[src/rtl/nibble_serial_adder.sv]
// Multi-cycle WIDTH-bit adder: streams one operand nibble per clock through a single 4-bit
// carry-select slice, ripples the carry through a register and reassembles the sum.

module csa (
  input  logic [3:0] a,
  input  logic [3:0] b,
  input  logic       ci,
  output logic [3:0] s,
  output logic       co
);
  logic [4:0] sum0, sum1;

  assign sum0 = {1'b0, a} + {1'b0, b};
  assign sum1 = {1'b0, a} + {1'b0, b} + 5'd1;
  assign s    = ci ? sum1[3:0] : sum0[3:0];
  assign co   = ci ? sum1[4] : sum0[4];
endmodule

module nibble_serial_adder #(
  parameter int unsigned WIDTH = 16
) (
  input  logic             clk,
  input  logic             rst_n,
  input  logic             in_valid,
  output logic             in_ready,
  input  logic [WIDTH-1:0] a,
  input  logic [WIDTH-1:0] b,
  input  logic             ci,
  output logic             out_valid,
  input  logic             out_ready,
  output logic [WIDTH-1:0] s,
  output logic             co,
  output logic             ovf
);
  localparam int unsigned NIBBLES  = WIDTH / 4;
  localparam int unsigned CntWidth = $clog2(NIBBLES);

  typedef enum logic [1:0] {StIdle, StRun, StDone} state_e;

  state_e                state_q, state_d;
  logic [WIDTH-1:0]      a_sh_q, a_sh_d, b_sh_q, b_sh_d;
  // Holds only the nibbles already produced; the current slice output completes the word.
  logic [WIDTH-5:0]      sum_sh_q, sum_sh_d;
  logic [WIDTH-1:0]      sum_next;
  logic                  carry_q, carry_d;
  logic                  a_msb_q, a_msb_d, b_msb_q, b_msb_d;
  logic [CntWidth-1:0]   cnt_q, cnt_d;
  logic [WIDTH-1:0]      s_q, s_d;
  logic                  co_q, co_d, ovf_q, ovf_d;
  logic [3:0]            slice_s;
  logic                  slice_co;

  csa u_csa (
    .a  (a_sh_q[3:0]),
    .b  (b_sh_q[3:0]),
    .ci (carry_q),
    .s  (slice_s),
    .co (slice_co)
  );

  assign sum_next = {slice_s, sum_sh_q};

  always_comb begin
    state_d  = state_q;
    a_sh_d   = a_sh_q;
    b_sh_d   = b_sh_q;
    sum_sh_d = sum_sh_q;
    carry_d  = carry_q;
    a_msb_d  = a_msb_q;
    b_msb_d  = b_msb_q;
    cnt_d    = cnt_q;
    s_d      = s_q;
    co_d     = co_q;
    ovf_d    = ovf_q;
    unique case (state_q)
      StIdle: begin
        if (in_valid) begin
          a_sh_d  = a;
          b_sh_d  = b;
          carry_d = ci;
          a_msb_d = a[WIDTH-1];
          b_msb_d = b[WIDTH-1];
          cnt_d   = '0;
          state_d = StRun;
        end
      end
      StRun: begin
        sum_sh_d = sum_next[WIDTH-1:4];
        carry_d  = slice_co;
        a_sh_d   = {4'b0000, a_sh_q[WIDTH-1:4]};
        b_sh_d   = {4'b0000, b_sh_q[WIDTH-1:4]};
        cnt_d    = cnt_q + CntWidth'(1);
        if (cnt_q == CntWidth'(NIBBLES - 1)) begin
          s_d     = sum_next;
          co_d    = slice_co;
          ovf_d   = (a_msb_q == b_msb_q) && (slice_s[3] != a_msb_q);
          state_d = StDone;
        end
      end
      StDone: begin
        if (out_ready) state_d = StIdle;
      end
      default: state_d = StIdle;
    endcase
  end

  always_ff @(posedge clk or negedge rst_n) begin
    if (!rst_n) begin
      state_q  <= StIdle;
      a_sh_q   <= '0;
      b_sh_q   <= '0;
      sum_sh_q <= '0;
      carry_q  <= 1'b0;
      a_msb_q  <= 1'b0;
      b_msb_q  <= 1'b0;
      cnt_q    <= '0;
      s_q      <= '0;
      co_q     <= 1'b0;
      ovf_q    <= 1'b0;
    end else begin
      state_q  <= state_d;
      a_sh_q   <= a_sh_d;
      b_sh_q   <= b_sh_d;
      sum_sh_q <= sum_sh_d;
      carry_q  <= carry_d;
      a_msb_q  <= a_msb_d;
      b_msb_q  <= b_msb_d;
      cnt_q    <= cnt_d;
      s_q      <= s_d;
      co_q     <= co_d;
      ovf_q    <= ovf_d;
    end
  end

  assign in_ready  = (state_q == StIdle);
  assign out_valid = (state_q == StDone);
  assign s         = s_q;
  assign co        = co_q;
  assign ovf       = ovf_q;
endmodule

[config.mk]
export PLATFORM = asap7
export DESIGN_NAME = nibble_serial_adder
export DESIGN_NICKNAME = d
export VERILOG_FILES = /design/src/rtl/nibble_serial_adder.sv
export SDC_FILE = /design/constraint.sdc
export NUM_CORES = 1
export LEC_CHECK = 0
export BUFFER_PORTS_ARGS = -buffer_cell BUFx4_ASAP7_75t_R
export CAP_MARGIN = 0
export CORE_MARGIN = 3
export CORE_UTILIZATION = 50
export CORNER = BC
export DETAILED_ROUTE_END_ITERATION = 8
export PLACE_DENSITY_LB_ADDON = 0.15
export RECOVER_POWER = 100
export SKIP_CTS_REPAIR_TIMING = 1
export SLEW_MARGIN = 15
export SYNTH_ARGS = -nofsm -noshare
export SYNTH_HDL_FRONTEND = slang
export SYNTH_SLANG_ARGS = --single-unit
export TNS_END_PERCENT = 100
[constraint.sdc]
# times in ps, capacitances in fF
create_clock -name clk -period 360 [get_ports clk]
set_input_delay 72 -clock clk [delete_from_list [all_inputs] [get_ports clk]]
set_output_delay 72 -clock clk [all_outputs]
set_load 5 [all_outputs]
== Word level (Yosys, flattened, before mapping) ==
Index checks and enable logic that the tools add are counted.

* Logic and storage cells: 43
* Register bits after elaboration: 69
* Memories: 0
* Bits in read-only memories: 0
* Memory bits (writable): 0
* Output and inout bits: 20
* Input bits: 37
* Latch bits: 0

* Multipliers: 0
* Reductions and logical operators: 7
* $lt $le $gt $ge: 0
* Bitwise operators: 0
* Mux-type cells: 14
* $add $sub $neg: 3
* Shifts and indexed selects: 0
* Eq/ne operators: 8
* Divide/modulo/power cells: 0

{| class="wikitable"
|+ Operator list
! cell !! number
|-
| $pmux W16 S2 || 2
|-
| $mux W16 || 2
|-
| $mux W2 || 4
|-
| $pmux W2 S3 || 1
|-
| $reduce_and A2 Y1 || 3
|-
| $add A4 B4 Y5 || 1
|-
| $add A5 B1 Y5 const B || 1
|-
| $eq A2 B2 Y1 const B || 2
|-
| $mux W4 || 1
|-
| $ne A2 B2 Y1 const B || 2
|-
| $pmux W2 S2 || 1
|-
| $reduce_and A3 Y1 || 1
|-
| $add A2 B1 Y2 const B || 1
|-
| $eq A2 B1 Y1 const B || 1
|-
| $logic_not A2 Y1 || 1
|-
| $mux W1 || 2
|-
| $ne A2 B1 Y1 const B || 1
|-
| $pmux W1 S2 || 1
|-
| $reduce_bool A2 Y1 || 1
|-
| $eq A1 B1 Y1 || 1
|-
| $logic_and A1 B1 Y1 || 1
|-
| $ne A1 B1 Y1 || 1
|}

== Logic depth before layout (Yosys ltp) ==
Gate-level depths: netlist of run 1.

* Word-level depth: 5
* Gate-level depth with buffers: 6
* Gate-level depth less buffers: 6

== By module ==
A second synthesis of run 1 with hierarchy kept.

* Cell total of the unflattened synthesis: 343
* Area total of the unflattened synthesis: 50.826 µm²

{| class="wikitable"
|+ Modules (own cells, without submodules)
! module !! area an instance (µm²) !! times used !! cells each !! sequential area each (µm²)
|-
| nibble_serial_adder || 47.720 || 1 || 319 || 26.157
|-
| csa || 3.106 || 1 || 24 || 0.000
|}

== Worst setup path before layout of run 1 ==
No wires, ideal clock.

* Path type: register to register
* Start: reg a_sh_q[2]
* End: reg co_q, in the netlist co
* Stages on the path, launching flop included: 7
* Setup time: 15.5 ps
* Period minus slack after synthesis: 198.4 ps
* Path buffers: 0
* Arrival: 182.8 ps
* Setup slack: 161.6 ps
* Path through: DFFASRHQNx1 XNOR2x1 XNOR2x1 OR4x1 OA211x2 OA21x2 AOI22x1

* Longest elaborated chain between the ends: 3

{| class="wikitable"
|+ Ends and longest elaborated chain
! what !! RTL line !! text
|-
| start: declaration || 41 || <nowiki>logic [WIDTH-1:0] a_sh_q, a_sh_d, b_sh_q, b_sh_d;</nowiki>
|-
| start signal: assignment || 122 || <nowiki>a_sh_q <= a_sh_d;</nowiki>
|-
| $add A4 B4 Y5 * || 13, 14 ||
|-
| $add A5 B1 Y5 || 14 || <nowiki>assign sum1 = {1'b0, a} + {1'b0, b} + 5'd1;</nowiki>
|-
| $mux W1 * || 16 || <nowiki>assign co = ci ? sum1[4] : sum0[4];</nowiki>
|-
| end signal: assignment || 130 || <nowiki>co_q <= co_d;</nowiki>
|-
| end: declaration || 49 || <nowiki>logic co_q, co_d, ovf_q, ovf_d;</nowiki>
|}

Mark *: on every way between the ends. The rest lies on a longest branch, timed or not.
A chain may end at the register's enable or synchronous reset.

== Worst setup path after layout of run 1 ==
* Start: reg state_q[1]
* End: out in_ready

* Longest elaborated chain between the ends: 1

{| class="wikitable"
|+ Ends and longest elaborated chain
! what !! RTL line !! text
|-
| start: declaration || 40 || <nowiki>state_e state_q, state_d;</nowiki>
|-
| start signal: assignment || 109 || <nowiki>state_q <= StIdle;</nowiki>
|-
| start signal: assignment || 121 || <nowiki>state_q <= state_d;</nowiki>
|-
| $logic_not A2 Y1 || 135 || <nowiki>assign in_ready = (state_q == StIdle);</nowiki>
|-
| end: declaration || 25 || <nowiki>output logic in_ready,</nowiki>
|}

Every way passes these cells.

==> metrics.txt, run 1 <==
clk root buf=BUFx2; Reg clk slew, reported paths=roughly 24 ps; CP endpoint kind=output pin; Maximum Capacitance Violations=0; Finished Core Util=64.6%; Layout area overhead=22.9%; syn_area_per_cell=0.161 um2; Sw Share=roughly 40%; top cells by area, synth=DFFASRHQNx1 (54%), AOI21x1 (8.1%), NAND2x1 (7.5%); Cells after Synth=roughly 300; fin nets=462; Max IR drop VDD=8.53 mV; Worst Path Max Fanout=18; DR WL/cell=approximately 1.9 um; IO buf count=56; crit path launch type=register; dpl ws=111 ps; Num CTS Buffers=9; Initial Util=~53%; area occupied by multi-input gates=~20 um2; Finished Cell Area=approximately 60 um2; M3 wire len=410 um; hpwl dp=692 um; asr flop ratio synth=between 90% and 100%; Static Leak=27.5 nW; most used flip-flop cell after synthesis=DFFASRHQNx1; wl on M2=between 300 and 400 um; Slew @ Worst Pin=around 230 ps; Reg2Reg Setup Slack=~100 ps; die height=15.9 um; Cell Pwr Density=29700 mW/mm2; Max Freq=3710 MHz; fin cells=497; WL final=920 um; RD Place Congestion=0.524; number of global-route vias before repair=about 2900; Hold/Removal Path Class=reg2reg; M4 wire length=139 um; CTS Buffer Depth=2; Netlist cell types=28; Tot GR Track Use=under 10%; critical path's largest stage delay=86 ps; Tot Pwr=1.78 mW; top cells by count, synth=DFFASRHQNx1 (69), NAND2x1 (42), AOI21x1 (34), INVx1 (29), OA211x2 (26); placed cells=between 400 and 500; slack of the critical path=90.7 ps; clock power share=between 10% and 20%; core area=92.9 um2; Ports=57; Final min period=269 ps; Detailed Routing Iterations Pass 1=3; Flop pwr share=35.8%; Comb power frac=a little over half; number of cell rows=35; # clock sinks=69; Register Area=26.2 um2; status=complete, no violations; CTS tree=done; share of the synthesized area in the top cell type=53.6%; Fin Hold WS=between 30 and 40 ps; Placed Area=between 50 and 60 um2; DR iter-0 viols=between 70 and 80; Diodes inserted=0; Final TNS setup=0 ps; synthesized flop and latch total=69; fill count=around 520; Die X=between 15 and 20 um; sequential area share after synthesis=between 50% and 60%; Req. time, crit path=288 ps; die area=252 um2; Antenna Nets Post-Route=0; Final Max Tran Viols=0; Mapped Area=48.8 um2; H-tree depth=3; CP Cell Sequence=AND2x2 > BUFx4; insertion delay to the later sink of the worst-skew pair=45 ps; first-pass GRT wire length=~1500 um; count leader, synth=DFFASRHQNx1; Yosys warning total=1; pin count of the biggest net entering global routing=70; Switch Pwr=714 uW; fraction of layout cells with a size suffix above 1=31.4%; endpoints failing setup=0; DRC Markers=0; cell-internal power=1.07 mW; area leader, netlist=DFFASRHQNx1; final period utilization=74.8%; Vias/cell=6.33; Final Hold Viols=0; worst endpoint data arrival time=197 ps; unrepaired setup endpoints after global routing=false; total congestion overflow=0; clk_skew=3.41 ps; CP max stage cell=DFFASRHQNx1; critical path class=reg2out; Relative slew margins=approximately 29%; routed vias=3145
[path summary, 6_finish.rpt]
kind,start,end,depth (start not counted)
worst max-delay path,state_q[1],in_ready,2
worst min-delay path,b_sh_q[4],b_sh_q[4],1
worst max register to register,state_q[1],sum_sh_q[11],4
worst min register to register,b_sh_q[4],b_sh_q[4],1
max in group asynchronous,rst_n,b_sh_q[3],1
min in group asynchronous,rst_n,s[15],1
[worst max-delay path: cells and delay by family, from the launching register on]
kind	cells	cell delay (ps)
buffers and inverters	1	26
flip-flops	1	86
AND/OR/NAND/NOR	1	37
[sequential cells by signal (all words and copies together) (netlist names)]
| name | flops |
|---|---|
| cnt_q | 2 |
| co | 1 |
| b_sh_q | 16 |
| ovf | 1 |
| sum_sh_q | 12 |
| a_sh_q | 16 |
| b_msb_q | 1 |
| carry_q | 1 |
| state_q | 2 |
| a_msb_q | 1 |
| s | 16 |
[per-layer routing]
metal / GRT usage [%] / part of all wire (%) / up-vias
M1: - / - / 1194
M2: 9.43 / 35 / 1761
M3: 7.70 / 45 / 159
M4: 3.33 / 15 / 31
M5: 2.03 / 5.3 / 0
M6: 0 / 0 / 0
M7: 0 / 0 / -
[layout make-up]
type / count / share of cell area [%]
Clock buffer: 14 / 2.50
Multi-Input combinational cell: 187 / 33.5
Timing Repair Buffer: 58 / 9.75
Tie cell: 69 / 5.03
Sequential cell: 69 / 43.6
Inverter: 30 / 2.21
Tap cell: 70 / 3.40
[cells in the final DEF, fill, tap and decap left out, drive strengths merged]
master,instances
OA211,26
AND3,11
NOR3,1
OAI21,6
AO22,1
OA222,1
NOR2,5
AOI22,1
OR2,2
AO221,1
OR4,1
INV,30
AND2,8
MAJ,1
AOI21,34
TIEHI,69
BUF,72
NAND2,42
XNOR2,10
DFFASRHQN,69
OA21,16
AO32,6
FA,1
OR3,3
OAI22,1
AO21,9
[power groups by stage]
stage               combinational [mW]  clock (mW)  sequential [mW]
CTS                              0.964       0.192            0.638
global route                      1.00       0.202            0.649
global placement                 0.951           0            0.645
floorplan                        0.830           0            0.621
detailed placement               0.962           0            0.649
finish                           0.953       0.190            0.638
[cell families (layout without fill, tap and decap cells)]
logic type	Yosys count	count (layout)	share of synthesized area (%)
AOI/OAI and AO/OA	102	102	23.7
adders and majority gates	2	2	0.687
buffers and inverters	47	102	5.26
other	1	69	0.0896
and+or+nand+nor	73	73	13.3
xor gates and xnor gates	10	10	3.41
DFF	69	69	53.6
Power figures use the tool's default switching activity.
==> inputs of run 2 (changes only) <==
--- a/config.mk
+++ b/config.mk
@@ -5,6 +5,7 @@
 export SDC_FILE = /design/constraint.sdc
 export NUM_CORES = 1
 export LEC_CHECK = 0
+export ABC_AREA = 1
 export BUFFER_PORTS_ARGS = -buffer_cell BUFx4_ASAP7_75t_R
 export CAP_MARGIN = 0
 export CORE_MARGIN = 3
==> constraint.sdc (replaced) <==
# times in ps, capacitances in fF
create_clock -name clk -period 260 [get_ports clk]
set_input_delay 52 -clock clk [delete_from_list [all_inputs] [get_ports clk]]
set_output_delay 52 -clock clk [all_outputs]
set_load 5 [all_outputs]
==> metrics.txt, run 2 <==
die height=16.0 um; pin count of the biggest net entering global routing=70; Netlist cell types=27; wl on M2=359 um; unrepaired setup endpoints after global routing=false; number of cell rows=36; Detailed Routing Iterations Pass 1=3; CTS tree=done; Initial Util=51.7%; Worst Path Max Fanout=15; synthesized flop and latch total=69; commonest cells after routing, fill and taps aside=DFFASRHQNx1 (69), TIEHIx1 (69), BUFx4 (55); H-tree depth=3; CTS Buffer Depth=2; insertion delay to the later sink of the worst-skew pair=47 ps; Vias/cell=about 6.3; Cells after Synth=around 340; critical path class=reg2reg; Comb power frac=between 50% and 60%; fin nets=about 500; crit path launch type=register; Flop pwr share=33.6%; CP Cell Sequence=NOR2x1 > AND2x2 > INVx1 > NOR2x1 > AO21x1; cell-internal power=1.41 mW; Yosys warning total=1; Max Freq=4460 MHz; M4 wire length=about 110 um; core area=97.1 um2; Sw Share=44.5%; clk_skew=approximately 4 ps; Relative slew margins=between 20% and 30%; syn_area_per_cell=approximately 0.15 um2; RD Place Congestion=0.527; Reg clk slew, reported paths=28 ps; DRC Markers=0; total congestion overflow=0; routed vias=3356; fill count=548; Final min period=224 ps; sequential area share after synthesis=52.1%; fraction of layout cells with a size suffix above 1=a little over a quarter; Max IR drop VDD=11.5 mV; Switch Pwr=1.13 mW; critical path's largest stage delay=~49 ps; Tot Pwr=2.54 mW; area leader, netlist=DFFASRHQNx1; # clock sinks=between 60 and 70; IO buf count=between 50 and 60; endpoints failing setup=0; final period utilization=86.2%; Slew @ Worst Pin=roughly 230 ps; Static Leak=26.9 nW; top cells by area, synth=DFFASRHQNx1 (52%), AOI21x1 (7.4%), NAND2x1 (5.9%); CP bufs+invs=1; WL final=1020 um; CP endpoint kind=register; Crit path top cell by count=NOR2x1; Ports=57; Antenna Nets Post-Route=0; worst endpoint data arrival time=258 ps; Cell Pwr Density=41400 mW/mm2; Mapped Area=50.2 um2; first-pass GRT wire length=roughly 1600 um; M3 wire len=472 um; number of global-route vias before repair=3174; DR iter-0 viols=79; status=complete, no violations; Final TNS setup=0 ps; hpwl dp=770 um; count leader, synth=DFFASRHQNx1; CP max stage cell=INVx1; Hold/Removal Path Class=in2reg; Die X=about 16 um; most used flip-flop cell after synthesis=DFFASRHQNx1; Final Hold Viols=0; Tot GR Track Use=4.87%; die area=approximately 260 um2; Num CTS Buffers=9; Maximum Capacitance Violations=0; Diodes inserted=0; area occupied by multi-input gates=20.4 um2; clock power share=9.7%; top cells by count, synth=DFFASRHQNx1 (69), INVx1 (46), NAND2x1 (34), AOI21x1 (32), AO21x1 (31); Register Area=26.2 um2; Final Max Tran Viols=0; Req. time, crit path=294 ps; Layout area overhead=22.4%; share of the synthesized area in the top cell type=between 50% and 60%; asr flop ratio synth=100%; DR WL/cell=1.90 um; CP top delay family=simple AND/OR/NAND/NOR gates; clk root buf=BUFx2
-- run 2: logic make-up (layout without fill, tap and decap cells) --
family / count (synthesis) / after routing / synth area share [%]
compound gates: 106 / 106 / 22.7
xor+xnor: 5 / 5 / 1.63
fa+ha+maj: 1 / 1 / 0.407
buf+inv: 67 / 126 / 7.06
flops: 69 / 69 / 52.1
other cells: 1 / 69 / 0.0872
simple gates: 88 / 88 / 16.0
-- run 2: final cells by class --
cell class              instances  area share [%]
multi-input cells             200            33.3
well taps                      72            3.42
flip-flops and latches         69            42.6
repair buffers                 60            9.85
clock inverters                 5           0.665
tie cells                      69            4.91
clock buffers                  11            1.64
inverters                      50            3.63
-- run 2: path summary, 6_finish.rpt --
check / slack (ps) / cells past startpoint / to / start
max reg2reg: 36 / 5 / s[13] / cnt_q[1]
min reg2reg: 39 / 1 / a_sh_q[11] / a_sh_q[11]
max: 36 / 5 / s[13] / cnt_q[1]
min: 21 / 2 / a_sh_q[12] / a[12]
min in group asynchronous: 45 / 1 / s[10] / rst_n
max in group asynchronous: 166 / 1 / a_sh_q[14] / rst_n
-- run 2: stage by stage --
step	area, um2	hold slack [ps]	util (%)	std cells	setup slack (ps)
2_1_floorplan	53.2	35.1	-	405	72.7
3_3_place_gp	60.2	38.5	62.0	520	48.2
3_5_place_dp	60.2	38.8	62.0	520	46.4
4_1_cts	61.6	20.1	63.4	536	42.0
5_1_grt	61.4	17.5	63.2	536	26.0
6_report	61.4	20.8	63.2	536	36.0
-- run 2: metal layers --
layer | global-route usage, % | vias up | part of all wire (%)
M1 | - | 1272 | -
M2 | 10.0 | 1880 | 35
M3 | 8.72 | 157 | 46
M4 | 2.63 | 47 | 11
M5 | 2.67 | 0 | 7.3
M6 | 0 | 0 | 0
M7 | 0 | - | 0
-- run 2: power groups by stage --
stage                     logic (mW)  clock network (mW)  registers (mW)
after CTS                       1.47               0.247           0.854
final                           1.44               0.246           0.854
after floorplan                 1.25                   0           0.846
after global placement          1.45                   0           0.863
after global routing            1.52               0.260           0.868
after detailed placement        1.46                   0           0.868
